--- config.mk ---
export PLATFORM = asap7
export DESIGN_NAME = note_player
export DESIGN_NICKNAME = d
export VERILOG_FILES = /design/src/rtl/note_player.sv
export SDC_FILE = /design/constraint.sdc
export NUM_CORES = 1
export LEC_CHECK = 0
export BUFFER_PORTS_ARGS = -buffer_cell BUFx2_ASAP7_75t_R
export CAP_MARGIN = 20
export CORE_UTILIZATION = 32
export CORNER = TC
export CTS_BUF_LIST = BUFx8_ASAP7_75t_R BUFx16f_ASAP7_75t_R
export CTS_CLUSTER_DIAMETER = 10
export CTS_CLUSTER_SIZE = 30
export DETAILED_ROUTE_END_ITERATION = 7
export GPL_TIMING_DRIVEN = 0
export PLACE_DENSITY = 0.56
export SLEW_MARGIN = 20
export SYNTH_ARGS = -nofsm -noshare
export SYNTH_HDL_FRONTEND = slang
export SYNTH_SLANG_ARGS = --single-unit
--- constraint.sdc ---
# times in ps, capacitances in fF
create_clock -name clk -period 400 [get_ports clk]
set_input_delay 80 -clock clk [delete_from_list [all_inputs] [get_ports clk]]
set_output_delay 80 -clock clk [all_outputs]
set_load 2 [all_outputs]
--- src/rtl/note_player.sv ---
// Note player: latches a note/duration from the song reader, counts beats while playing,
// advances the sine phase accumulator on sample requests, and pulses note_done on expiry.
module note_player #(
  parameter int NOTE_WIDTH     = 6,
  parameter int DURATION_WIDTH = 6,
  parameter int PHASE_WIDTH    = 20
) (
  input  logic                      clk,
  input  logic                      reset,
  input  logic                      play,
  input  logic                      new_note,
  input  logic [NOTE_WIDTH-1:0]     note,
  input  logic [DURATION_WIDTH-1:0] duration,
  input  logic                      beat,
  input  logic                      generate_next_sample,
  input  logic [PHASE_WIDTH-1:0]    step_size,
  output logic [NOTE_WIDTH-1:0]     note_out,
  output logic                      playing,
  output logic [PHASE_WIDTH-1:0]    phase,
  output logic                      note_done
);

  typedef enum logic [1:0] {IDLE, PLAY, DONE} state_e;

  state_e                    state_q, state_d;
  logic [NOTE_WIDTH-1:0]     note_q, note_d;
  logic [DURATION_WIDTH-1:0] remaining_q, remaining_d;
  logic [PHASE_WIDTH-1:0]    phase_q, phase_d;

  // NOTE: state registers use non-blocking assignments so every flop samples pre-edge values.
  always_ff @(posedge clk or posedge reset) begin
    if (reset) begin
      state_q     <= IDLE;
      note_q      <= '0;
      remaining_q <= '0;
      phase_q     <= '0;
    end else begin
      state_q     <= state_d;
      note_q      <= note_d;
      remaining_q <= remaining_d;
      phase_q     <= phase_d;
    end
  end

  always_comb begin
    // NOTE: every signal gets a hold default first so no path leaves it unassigned (no latch).
    state_d     = state_q;
    note_d      = note_q;
    remaining_d = remaining_q;
    phase_d     = phase_q;

    if (new_note) begin
      // A new note overrides everything, including a beat or sample in the same cycle.
      note_d      = note;
      remaining_d = duration;
      phase_d     = '0;
      state_d     = (duration == '0) ? DONE : PLAY;
    end else begin
      unique case (state_q)
        IDLE: ;
        PLAY: begin
          if (play) begin
            if (beat) begin
              remaining_d = remaining_q - DURATION_WIDTH'(1);
              if (remaining_q == DURATION_WIDTH'(1)) state_d = DONE;
            end
            // Rests keep the phase parked at zero so the sine generator stays silent.
            if (generate_next_sample && note_q != '0) phase_d = phase_q + step_size;
          end
        end
        DONE:    state_d = IDLE;
        default: state_d = IDLE;
      endcase
    end
  end

  assign note_out  = note_q;
  assign phase     = phase_q;
  assign note_done = (state_q == DONE);
  assign playing   = (state_q == PLAY) && play && (note_q != '0);

endmodule

==> metrics.log, run 1 <==
INFO  metric fill_cells = 801
INFO  metric track_usage = 7.03%
INFO  metric area_of_the_mapped_netlist = 49.1 um^2
INFO  metric worst_setup_path_start_kind = flop
INFO  metric post_drt_wl_per_cell = 2.03 um
INFO  metric setup_viol_count_final = 0
INFO  metric critical_path.max_fanout = 4
INFO  metric regToRegSetupSlack = 44 ps
INFO  metric yosys-top-cells-area = DFFASRHQNx1_ASAP7_75t_R, AND2x2_ASAP7_75t_R, XNOR2x2_ASAP7_75t_R
INFO  metric routedLengthm2 = 491 um
INFO  metric rsz0062_at_grt = false
INFO  metric cts_post_setup_buffers_inserted = 0
INFO  metric timing.max_slew.rel_slack = 72.5%
INFO  metric worstPathArrival = 387 ps
INFO  metric flow.area_growth_from_synthesis = 20.4%
INFO  metric clk_root_buffer_cell = BUFx8_ASAP7_75t_R
INFO  metric wl_m3 = 569 um
INFO  metric drt_pre_antenna_iters = 3
INFO  metric post_cts_hold_buffer_count = 0
INFO  metric detailed_place_hpwl = 948 um
INFO  metric rr_startpoint = phase[0]$_DFFE_PP0P_
INFO  metric m4_wirelength = 81 um
INFO  metric ratio_of_final_minimum_period_to_clock_period = 89.0%
INFO  metric vias_per_cell = 6.96
INFO  metric status = finished clean
INFO  metric synth_top_area_share = 26.3%
INFO  metric synthesis.instances = 390
INFO  metric detail-route-antenna-nets = 0
INFO  metric synth.yosys.warnings = 1
INFO  metric fin_worst_skew = 2.66 ps
INFO  metric transition_time_at_the_pin_with_the_least_slew_margin = 87.9 ps
INFO  metric vias = 4063
INFO  metric leakage = 0.0477 uW
INFO  metric most-common-layout-cells = BUFx2_ASAP7_75t_R, AND2x2_ASAP7_75t_R, DFFASRHQNx1_ASAP7_75t_R, TIEHIx1_ASAP7_75t_R, INVx1_ASAP7_75t_R
INFO  metric r2r.worst_path.cells = 10
INFO  metric final.min_clock_period = 356 ps
INFO  metric cap_violations = 0
INFO  metric clock_tree_from_tritoncts = built
INFO  metric clock-sinks = 34
INFO  metric routed.top_layer = M5
INFO  metric io_buffer_count = 63
INFO  metric syn-mean-instance-area = 0.126 um^2
INFO  metric ys_seq_elements = 34
INFO  metric synth_sequential_area_ratio = 26.3%
INFO  metric die-height = 14.4 um
INFO  metric grt_remaining_overflow = 0
INFO  metric clk_latency = 49 ps
INFO  metric detailedPlace.worstSlack = 31.4 ps
INFO  metric design.die.area = 207 um^2
INFO  metric diodes = 0
INFO  metric grt_first_pass_wirelength = 1870 um
INFO  metric via_count_of_the_first_global_routing_pass = 3826
INFO  metric timing.critical_path.to_type = flop
INFO  metric setup_slack = 44.2 ps
INFO  metric clkTransAtPathRegs = 15 ps
INFO  metric finalMaxSlewViolations = 0
INFO  metric drt_iter0_drc = 80
INFO  metric synthArstFlopShare = 100%
INFO  metric yosys.cell_types.count = 48
INFO  metric synth_top_area_cell = DFFASRHQNx1_ASAP7_75t_R
INFO  metric gp_congestion = 0.553
INFO  metric timing.final.hold_violations = 0
INFO  metric cellPowerDensity = 4980 nW/um^2
INFO  metric post_cts_resize_count = 0
INFO  metric rows = 45
INFO  metric timing.rr.end = phase[10]$_DFFE_PP0P_
INFO  metric wl = 1190 um
INFO  metric floorplan.initialDensity = 32.8%
INFO  metric cts_buf_count = 5
INFO  metric regArea = 12.9 um^2
INFO  metric dominantRegCellSynth = DFFASRHQNx1_ASAP7_75t_R
INFO  metric vdd.ir_drop.worst = 1.32 mV
INFO  metric post_route_cells_drive_above_1_share = 45.5%
INFO  metric drc_errors = 0
INFO  metric mostFrequentLayoutCell = BUFx2_ASAP7_75t_R
INFO  metric design.final.nets = 533
INFO  metric io_pins = 66
INFO  metric pin_count_of_the_biggest_net_entering_global_routing = 19
INFO  metric multi_input_comb_area = 32.7 um^2
INFO  metric min-delay-path-class = in2async
INFO  metric max_clock_freq = 2810 MHz
INFO  metric floorplan.core_area = 150 um^2
INFO  metric die-width = 14.4 um
INFO  metric clockBufferDepth = 2
INFO  metric accumulated_negative_setup_slack = 0 ps
INFO  metric worstSetupPathType = reg2reg
INFO  metric cp_data_required_time = 432 ps
INFO  metric cts_htree_levels = 2
-- flip-flops by register name (all words and copies together), names as in the netlist --
name         count
phase           20
state_q          2
note_out         6
remaining_q      6
-- per-stage QoR --
stage | cell area [um^2] | hold WS [ps] | util (%) | power (uW) | std cells
after global routing | 59.1 | 49.4 | 39.5 | 306 | 584
final | 59.1 | 49.0 | 39.5 | 295 | 584
after global placement | 57.7 | 73.0 | 38.6 | 205 | 576
after floorplan | 50.5 | 70.1 | - | 179 | 423
after detailed placement | 58.0 | 73.8 | 38.8 | 206 | 577
after CTS | 59.1 | 49.3 | 39.5 | 297 | 584
-- how the worst max path moves through the flow --
stage | from | to | slack, ps
4_1_cts | phase[0]$_DFFE_PP0P_ | phase[10]$_DFFE_PP0P_ | 45
2_1_floorplan | phase[0]$_DFFE_PP0P_ | phase[10]$_DFFE_PP0P_ | 52
5_1_grt | phase[0]$_DFFE_PP0P_ | phase[10]$_DFFE_PP0P_ | 35
3_5_place_dp | step_size[0] | phase[10]$_DFFE_PP0P_ | 31
3_3_place_gp | step_size[0] | phase[10]$_DFFE_PP0P_ | 33
6_report | phase[0]$_DFFE_PP0P_ | phase[10]$_DFFE_PP0P_ | 44
-- worst max-delay path, stage by stage (launching register included) --
cell,delay [ps]
DFFASRHQNx1_ASAP7_75t_R,63
INVx1_ASAP7_75t_R,19
NAND2x1_ASAP7_75t_R,20
FAx1_ASAP7_75t_R,28
MAJx2_ASAP7_75t_R,37
OA211x2_ASAP7_75t_R,38
OA211x2_ASAP7_75t_R,38
OA21x2_ASAP7_75t_R,26
OR3x1_ASAP7_75t_R,33
XNOR2x1_ASAP7_75t_R,13
AND2x2_ASAP7_75t_R,21
-- synth_stat cells (2+ instances only) --
library cell and n:
AND2x2_ASAP7_75t_R 39, AND3x1_ASAP7_75t_R 20, AND3x2_ASAP7_75t_R 2, AND4x1_ASAP7_75t_R 17, AND5x1_ASAP7_75t_R 3, AO21x1_ASAP7_75t_R 15
AO21x2_ASAP7_75t_R 3, AO221x1_ASAP7_75t_R 3, AO22x1_ASAP7_75t_R 5, AO32x1_ASAP7_75t_R 6, AOI211x1_ASAP7_75t_R 7, AOI21x1_ASAP7_75t_R 5
BUFx2_ASAP7_75t_R 8, BUFx3_ASAP7_75t_R 3, DFFASRHQNx1_ASAP7_75t_R 34, INVx1_ASAP7_75t_R 32, INVx2_ASAP7_75t_R 12, INVx3_ASAP7_75t_R 2
INVx4_ASAP7_75t_R 2, MAJx2_ASAP7_75t_R 3, NAND2x1_ASAP7_75t_R 27, NAND3x1_ASAP7_75t_R 2, NOR2x1_ASAP7_75t_R 8, OA211x2_ASAP7_75t_R 18
OA21x2_ASAP7_75t_R 17, OAI21x1_ASAP7_75t_R 8, OR2x2_ASAP7_75t_R 9, OR3x1_ASAP7_75t_R 17, OR4x1_ASAP7_75t_R 13, OR4x2_ASAP7_75t_R 2
XNOR2x1_ASAP7_75t_R 9, XNOR2x2_ASAP7_75t_R 21, XOR2x2_ASAP7_75t_R 3
-- kinds of logic (layout without fill, tap and decap cells) --
kind of cell	count (synthesis)	after routing	share of synthesized area, %
xor+xnor	33	33	11.1
flops	34	34	26.3
compound gates	94	94	22.8
buf+inv	60	131	6.95
other cells	1	34	0.0891
simple gates	164	164	31.6
fa+ha+maj	4	4	1.22
-- where the power goes --
group	total [uW]	switching, uW	internal (uW)
Combinational	112	57.6	54.8
Clock	90.4	38.5	51.9
Sequential	91.8	11.3	80.5
Total	295	107	187
-- layout make-up --
cell class	instances	area share, %
clock inverters	1	0.123
plain buffers	12	1.68
tie cells	34	2.52
multi-input cells	295	55.4
clock buffers	6	1.78
inverters	48	4.12
well taps	90	4.44
repair buffers	64	8.16
flip-flops and latches	34	21.8
-- layer usage --
layer  GRT usage, %  vias to the layer above
M7                0                        -
M6                0                        0
M5             2.21                        0
M4             2.22                       46
M3             13.7                      193
M2             16.2                     2279
M1                -                     1545
(Power assumes the default switching activity.)
==> inputs of run 2 (changes only) <==
- CORE_UTILIZATION: 32 -> 55
- PLACE_DENSITY: 0.56 -> default
- PLACE_DENSITY_LB_ADDON: default -> 0.1
==> run 2 against run 1 <==
Register-to-register slack lost 5 ps; die area fell by 37%; sequential power hardly changed; setup slack got worse by 5.4 ps; via count rose by 0.20%; cell area shrank 1.4%; clock power rose by 3.1%; core utilization grew 28 points; critical path depth unchanged; first-iteration DRC count is 18% higher; hold slack improved by 4.9 ps; critical path type unchanged; critical endpoint unchanged; largest cell class unchanged; highest routed layer unchanged.
==> metrics.log, run 2 (synthesis gave the netlist of run 1 again) <==
INFO  metric fin_worst_skew = 2.49 ps (-0.178 ps)
INFO  metric timing.max_slew.rel_slack = 48.1% (-24 points)
INFO  metric grt_first_pass_wirelength = 1770 um (-5.4%)
INFO  metric rsz0062_at_grt = false
INFO  metric ratio_of_final_minimum_period_to_clock_period = 90.3% (+1.3 points)
INFO  metric cellPowerDensity = 5090 nW/um^2 (+2.1%)
INFO  metric timing.final.hold_violations = 0 (unchanged)
INFO  metric final.min_clock_period = 361 ps (+5.39 ps)
INFO  metric io_pins = 66 (unchanged)
INFO  metric pin_count_of_the_biggest_net_entering_global_routing = 35 (+16)
INFO  metric flow.area_growth_from_synthesis = 18.8%
INFO  metric diodes = 0 (unchanged)
INFO  metric drt_pre_antenna_iters = 4 (+1)
INFO  metric cts_post_setup_buffers_inserted = 0 (unchanged)
INFO  metric most-common-layout-cells = BUFx2_ASAP7_75t_R, AND2x2_ASAP7_75t_R, DFFASRHQNx1_ASAP7_75t_R, TIEHIx1_ASAP7_75t_R, INVx1_ASAP7_75t_R
INFO  metric worstSetupPathType = reg2reg
INFO  metric mostFrequentLayoutCell = BUFx2_ASAP7_75t_R
INFO  metric floorplan.core_area = 86.3 um^2 (-42%)
INFO  metric cts_buf_count = 5 (unchanged)
INFO  metric finalMaxSlewViolations = 0 (unchanged)
INFO  metric vias_per_cell = 7.24 (+4.1%)
INFO  metric transition_time_at_the_pin_with_the_least_slew_margin = 166 ps (+78.1 ps)
INFO  metric leakage = 0.0474 uW (-0.59%)
INFO  metric critical_path.max_fanout = 4 (unchanged)
INFO  metric floorplan.initialDensity = 56.9% (+24 points)
INFO  metric detailed_place_hpwl = 856 um (-9.7%)
INFO  metric io_buffer_count = 63 (unchanged)
INFO  metric clock-sinks = 34 (unchanged)
INFO  metric post_cts_resize_count = 0 (unchanged)
INFO  metric vias = 4071 (+0.20%)
INFO  metric path_delay_family = compound AO/OA/AOI/OAI gates
INFO  metric worst_setup_path_start_kind = flop
INFO  metric setup_viol_count_final = 0 (unchanged)
INFO  metric hold_path_startpoint = note[3]
INFO  metric clock_tree_from_tritoncts = built
INFO  metric rr_startpoint = phase[0]$_DFFE_PP0P_
INFO  metric clk_latency = 48 ps (about the same)
INFO  metric post_cts_hold_buffer_count = 0 (unchanged)
INFO  metric utilization = 67.6% (+28 points)
INFO  metric cap_violations = 0 (unchanged)
INFO  metric via_count_of_the_first_global_routing_pass = 3930 (+2.7%)
INFO  metric cts_htree_levels = 2 (unchanged)
INFO  metric critical-path-max-stage-delay = 65 ps (+2 ps)
INFO  metric fin_hold_ws = 53.9 ps (+4.87 ps)
INFO  metric vdd.ir_drop.worst = 2.47 mV (+87%)
INFO  metric regToRegSetupSlack = 39 ps (-5 ps)
INFO  metric design.die.area = 131 um^2 (-37%)
INFO  metric drc_errors = 0 (unchanged)
INFO  metric accumulated_negative_setup_slack = 0 ps (unchanged)
INFO  metric detail-route-antenna-nets = 0 (unchanged)
INFO  metric drt_iter0_drc = 94 (+18%)
INFO  metric min-delay-path-class = in2reg
INFO  metric cp_data_required_time = 431 ps (about the same)
INFO  metric post_drt_wl_per_cell = 1.95 um (-4.2%)
INFO  metric die-width = 11.4 um (-20%)
INFO  metric die-height = 11.4 um (-20%)
INFO  metric post_route_cells_drive_above_1_share = 45.5% (unchanged)
INFO  metric timing.critical_path.to_type = flop
INFO  metric clkTransAtPathRegs = 16 ps (about the same)
INFO  metric track_usage = 10.1% (+3.0 points)
INFO  metric gp_congestion = 0.620 (+12%)
INFO  metric grt_remaining_overflow = 0 (unchanged)
INFO  metric worstPathArrival = 392 ps (+5 ps)
INFO  metric clk_root_buffer_cell = BUFx8_ASAP7_75t_R
INFO  metric status = finished clean
INFO  metric critPathLaunch = phase[0]$_DFFE_PP0P_
INFO  metric worst-path-buf-inv = 1 (unchanged)
INFO  metric wl = 1100 um (-7.8%)
INFO  metric crit_chain = INVx1 -> NAND2x1 -> FAx1 -> MAJx2 -> OA211x2 -> OA211x2 -> OA21x2 -> OR3x1 -> XNOR2x1 -> AND2x2
INFO  metric largest_register_ff_count = 20 (unchanged)
INFO  metric clockBufferDepth = 2 (unchanged)
INFO  metric cpMaxStageDelayCell = DFFASRHQNx1_ASAP7_75t_R
INFO  metric max_clock_freq = 2770 MHz (-1.5%)
INFO  metric cpMostUsedCell = OA211x2_ASAP7_75t_R
INFO  metric design.final.nets = 532 (-0.19%)
INFO  metric rows = 34 (-24%)
-- run 2: cell types whose count changed in the layout (fill, tap and decap cells not counted) --
cell	previous run	this run
INVx2_ASAP7_75t_R	13	14
INVx4_ASAP7_75t_R	2	3
INVx3_ASAP7_75t_R	3	2
BUFx12_ASAP7_75t_R	1	0
-- run 2: worst paths after layout --
check / endpoint / depth (start not counted)
max reg2reg: phase[10]$_DFFE_PP0P_ / 10
max in group asynchronous: phase[12]$_DFFE_PP0P_ / 2
max: phase[10]$_DFFE_PP0P_ / 10
min in group asynchronous: note_out[4]$_DFFE_PP0P_ / 2
min: note_out[3]$_DFFE_PP0P_ / 2
min reg2reg: note_out[2]$_DFFE_PP0P_ / 2
-- run 2: routing by layer --
layer	track usage, %	up-vias	routed length [um]
M2	21.9	2233	394
M5	3.42	0	50
M4	2.46	52	99
M1	-	1541	-
M7	0	-	0
M3	21.2	245	551
M6	0	0	0
-- run 2: area by class of cell --
type	count	area [um^2]
multi-input combinational	295	32.7
fill	503	27.9
sequential	34	12.9
timing repair buffer	63	4.59
inverter	48	2.43
tap	68	1.98
tie	34	1.49
clock buffer	6	1.05
buffer	12	0.991
clock inverter	2	0.146
-- run 2: through the flow --
step | power [uW] | cell area (um^2) | std cells | worst slack, ps
final | 297 | 58.3 | 562 | 38.8
after global routing | 306 | 58.3 | 562 | 29.3
after floorplan | 179 | 50.5 | 423 | 52.5
after detailed placement | 204 | 57.1 | 554 | 30.6
after global placement | 203 | 57.1 | 554 | 33.0
after CTS | 297 | 58.3 | 562 | 40.4
-- run 2: power breakdown --
| part | internal (uW) | switching, uW |
|---|---|---|
| logic | 54.2 | 57.3 |
| registers | 80.5 | 11.5 |
| clock network | 52.7 | 40.5 |
| total | 187 | 109 |
==> inputs of run 3 (changes only) <==
- CELL_PAD_IN_SITES_DETAIL_PLACEMENT: default -> 0
- CELL_PAD_IN_SITES_GLOBAL_PLACEMENT: default -> 2
- CORE_UTILIZATION: 55 -> 37
==> run 3 against run 2 <==
Critical path depth is the same; sequential power about the same; first-iteration DRC count rose by 24%; sequential share of layout area down 0.26 points; global-route usage down 1.9 points; clock power is 0.9% higher; fmax up 0.70%; cell count grew 3.0%; register-to-register slack better by 3 ps.
==> metrics.log, run 3 (synthesis gave the netlist of run 1 again) <==
INFO  metric leakage = 0.0477 uW (+0.76%)
INFO  metric r2r.worst_path.cells = 10 (unchanged)
INFO  metric vias_per_cell = 6.89 (-4.8%)
INFO  metric rows = 42 (+24%)
INFO  metric design.final.nets = 533 (+0.19%)
INFO  metric wl = 1190 um (+8.8%)
INFO  metric drc_errors = 0 (unchanged)
INFO  metric cpMaxStageDelayCell = DFFASRHQNx1_ASAP7_75t_R
INFO  metric gp_congestion = 0.543 (-12%)
INFO  metric io_pins = 66 (unchanged)
INFO  metric via_count_of_the_first_global_routing_pass = 3804 (-3.2%)
INFO  metric rr_startpoint = phase[0]$_DFFE_PP0P_
INFO  metric grt_busiest_layer = M2
INFO  metric min-delay-path-class = in2async
INFO  metric largest_register_ff_count = 20 (unchanged)
INFO  metric placed_cells = 571 (+3.1%)
INFO  metric cp_data_required_time = 432 ps (about the same)
INFO  metric cell_internal_power = 188 uW (+0.34%)
INFO  metric placed_area = 57.8 um^2 (+1.2%)
INFO  metric final.min_clock_period = 359 ps (-2.53 ps)
INFO  metric floorplan.initialDensity = 37.8% (-19 points)
INFO  metric track_usage = 8.14% (-1.9 points)
INFO  metric timing.final.hold_violations = 0 (unchanged)
INFO  metric critical-path-max-stage-delay = 64 ps (about the same)
INFO  metric clock_tree_from_tritoncts = built
INFO  metric timing.rr.end = phase[10]$_DFFE_PP0P_
INFO  metric detailed_place_hpwl = 938 um (+9.6%)
INFO  metric post_cts_hold_buffer_count = 0 (unchanged)
INFO  metric global_route.usage.m3 = 16.2% (-5.0 points)
INFO  metric critical_path.max_fanout = 4 (unchanged)
INFO  metric transition_time_at_the_pin_with_the_least_slew_margin = 92.9 ps (-73.1 ps)
INFO  metric clk_root_buffer_cell = BUFx8_ASAP7_75t_R
INFO  metric switching_power = 110 uW (+1.0%)
INFO  metric drt_pre_antenna_iters = 3 (-1)
INFO  metric design_area = 59.0 um^2 (+1.2%)
INFO  metric vias = 3991 (-2.0%)
INFO  metric detail-route-antenna-nets = 0 (unchanged)
INFO  metric mostFrequentLayoutCell = BUFx2_ASAP7_75t_R
INFO  metric global_route.usage.m2 = 18.8% (-3.1 points)
INFO  metric timing.max_slew.rel_slack = 71.0% (+23 points)
INFO  metric power.combinational.fraction = 37.7% (about the same)
INFO  metric cellPowerDensity = 5060 nW/um^2 (-0.61%)
INFO  metric crit_chain = INVx1 -> NAND2x1 -> FAx1 -> MAJx2 -> OA211x2 -> OA211x2 -> OA21x2 -> OR3x1 -> XNOR2x1 -> AND2x2
INFO  metric cts_post_setup_buffers_inserted = 0 (unchanged)
INFO  metric power.share.sequential = 30.8% (-0.2 points)
INFO  metric accumulated_negative_setup_slack = 0 ps (unchanged)
INFO  metric cts_htree_levels = 2 (unchanged)
INFO  metric status = finished clean
INFO  metric worst-path-buf-inv = 1 (unchanged)
INFO  metric cap_violations = 0 (unchanged)
INFO  metric path_delay_family = compound AO/OA/AOI/OAI gates
INFO  metric timing.critical_path.to_type = flop
INFO  metric ratio_of_final_minimum_period_to_clock_period = 89.7% (-0.63 points)
INFO  metric post_drt_wl_per_cell = 2.06 um (+5.6%)
INFO  metric swShare = 37.0% (+0.15 points)
INFO  metric clk_latency = 49 ps (about the same)
INFO  metric post_cts_resize_count = 0 (unchanged)
INFO  metric clock-sinks = 34 (unchanged)
INFO  metric io_buffer_count = 63 (unchanged)
INFO  metric vdd.ir_drop.worst = 1.82 mV (-26%)
INFO  metric share_clk_of_total_power = 31.5% (about the same)
INFO  metric cpMostUsedCell = OA211x2_ASAP7_75t_R
INFO  metric design.die.area = 183 um^2 (+39%)
INFO  metric grt_remaining_overflow = 0 (unchanged)
INFO  metric grt_first_pass_wirelength = 1860 um (+5.3%)
INFO  metric clockBufferDepth = 2 (unchanged)
INFO  metric drt_iter0_drc = 117 (+24%)
INFO  metric flow.area_growth_from_synthesis = 20.2%
INFO  metric final_cells = 579 (+3.0%)
INFO  metric utilization = 45.5% (-22 points)
INFO  metric regToRegSetupSlack = 41 ps (+3 ps)
INFO  metric clkTransAtPathRegs = 16 ps (about the same)
INFO  metric setup_viol_count_final = 0 (unchanged)
INFO  metric diodes = 0 (unchanged)
INFO  metric cts_buf_count = 5 (unchanged)
INFO  metric worst_setup_path_start_kind = flop
INFO  metric die-height = 13.5 um (+18%)
INFO  metric die-width = 13.5 um (+18%)
INFO  metric max_clock_freq = 2790 MHz (+0.70%)
INFO  metric grt.m4_usage = 2.54% (+0.075 points)
INFO  metric post_route_cells_drive_above_1_share = 45.7% (+0.11 points)
INFO  metric worstSetupPathType = reg2reg
INFO  metric pin_count_of_the_biggest_net_entering_global_routing = 20 (-43%)
INFO  metric fin_worst_skew = 2.07 ps (-0.420 ps)
INFO  metric floorplan.core_area = 130 um^2 (+51%)
INFO  metric finalMaxSlewViolations = 0 (unchanged)
INFO  metric rsz0062_at_grt = false
INFO  metric design_power_total = 298 uW (+0.58%)
INFO  metric most-common-layout-cells = BUFx2_ASAP7_75t_R, AND2x2_ASAP7_75t_R, DFFASRHQNx1_ASAP7_75t_R, TIEHIx1_ASAP7_75t_R, INVx1_ASAP7_75t_R
INFO  metric worstPathArrival = 391 ps (about the same)
-- run 3: changes by cell type in the layout (fill, tap and decap cells not counted), sizes merged --
cell and change:
BUF +1
-- run 3: worst register-to-register path: cells and delay by family (launching register included) --
family | cells | stage delay (ps)
buffers and inverters | 1 | 21
AO/OA/AOI/OAI | 3 | 104
flip-flops | 1 | 64
XOR/XNOR | 1 | 14
AND/OR/NAND/NOR | 3 | 75
adder cells (fa/ha/maj) | 2 | 65
-- run 3: routing by layer --
layer	routed length, um	share of wire [%]
M2	498	42
M3	582	49
M4	66	5.5
M5	43	3.6
M6	0	0
M7	0	0
-- run 3: how the worst max path moves through the flow --
stage,start,endpoint,depth (start not counted)
floorplan,phase[0]$_DFFE_PP0P_,phase[10]$_DFFE_PP0P_,10
global placement,step_size[0],phase[10]$_DFFE_PP0P_,10
detailed placement,step_size[0],phase[10]$_DFFE_PP0P_,10
CTS,phase[0]$_DFFE_PP0P_,phase[10]$_DFFE_PP0P_,10
global route,phase[0]$_DFFE_PP0P_,phase[10]$_DFFE_PP0P_,10
finish,phase[0]$_DFFE_PP0P_,phase[10]$_DFFE_PP0P_,10
-- run 3: layout make-up --
cell class                      instances  area [um^2]
Clock buffer                            6         1.05
Inverter                               48         2.43
Tie cell                               34         1.49
Fill cell                             759         70.8
Multi-Input combinational cell        295         32.7
Timing Repair Buffer                   64         4.83
Tap cell                               84         2.45
Sequential cell                        34         12.9
Clock inverter                          2        0.146
Buffer                                 12        0.991
-- run 3: power groups by stage --
stage               clock [uW]  sequential [uW]  combinational, uW
finish                    94.0             91.8                113
global route              99.8             92.6                118
CTS                       96.6             91.9                113
detailed placement           0             93.6                113
global placement             0             93.4                112
floorplan                    0             92.1               86.6
-- run 3: stage by stage --
| stage | hold WS (ps) | setup WS [ps] |
|---|---|---|
| 3_3_place_gp | 73.3 | 30.9 |
| 6_report | 49.9 | 41.3 |
| 5_1_grt | 50.4 | 31.2 |
| 4_1_cts | 49.9 | 40.5 |
| 3_5_place_dp | 73.2 | 30.1 |
| 2_1_floorplan | 70.1 | 52.5 |
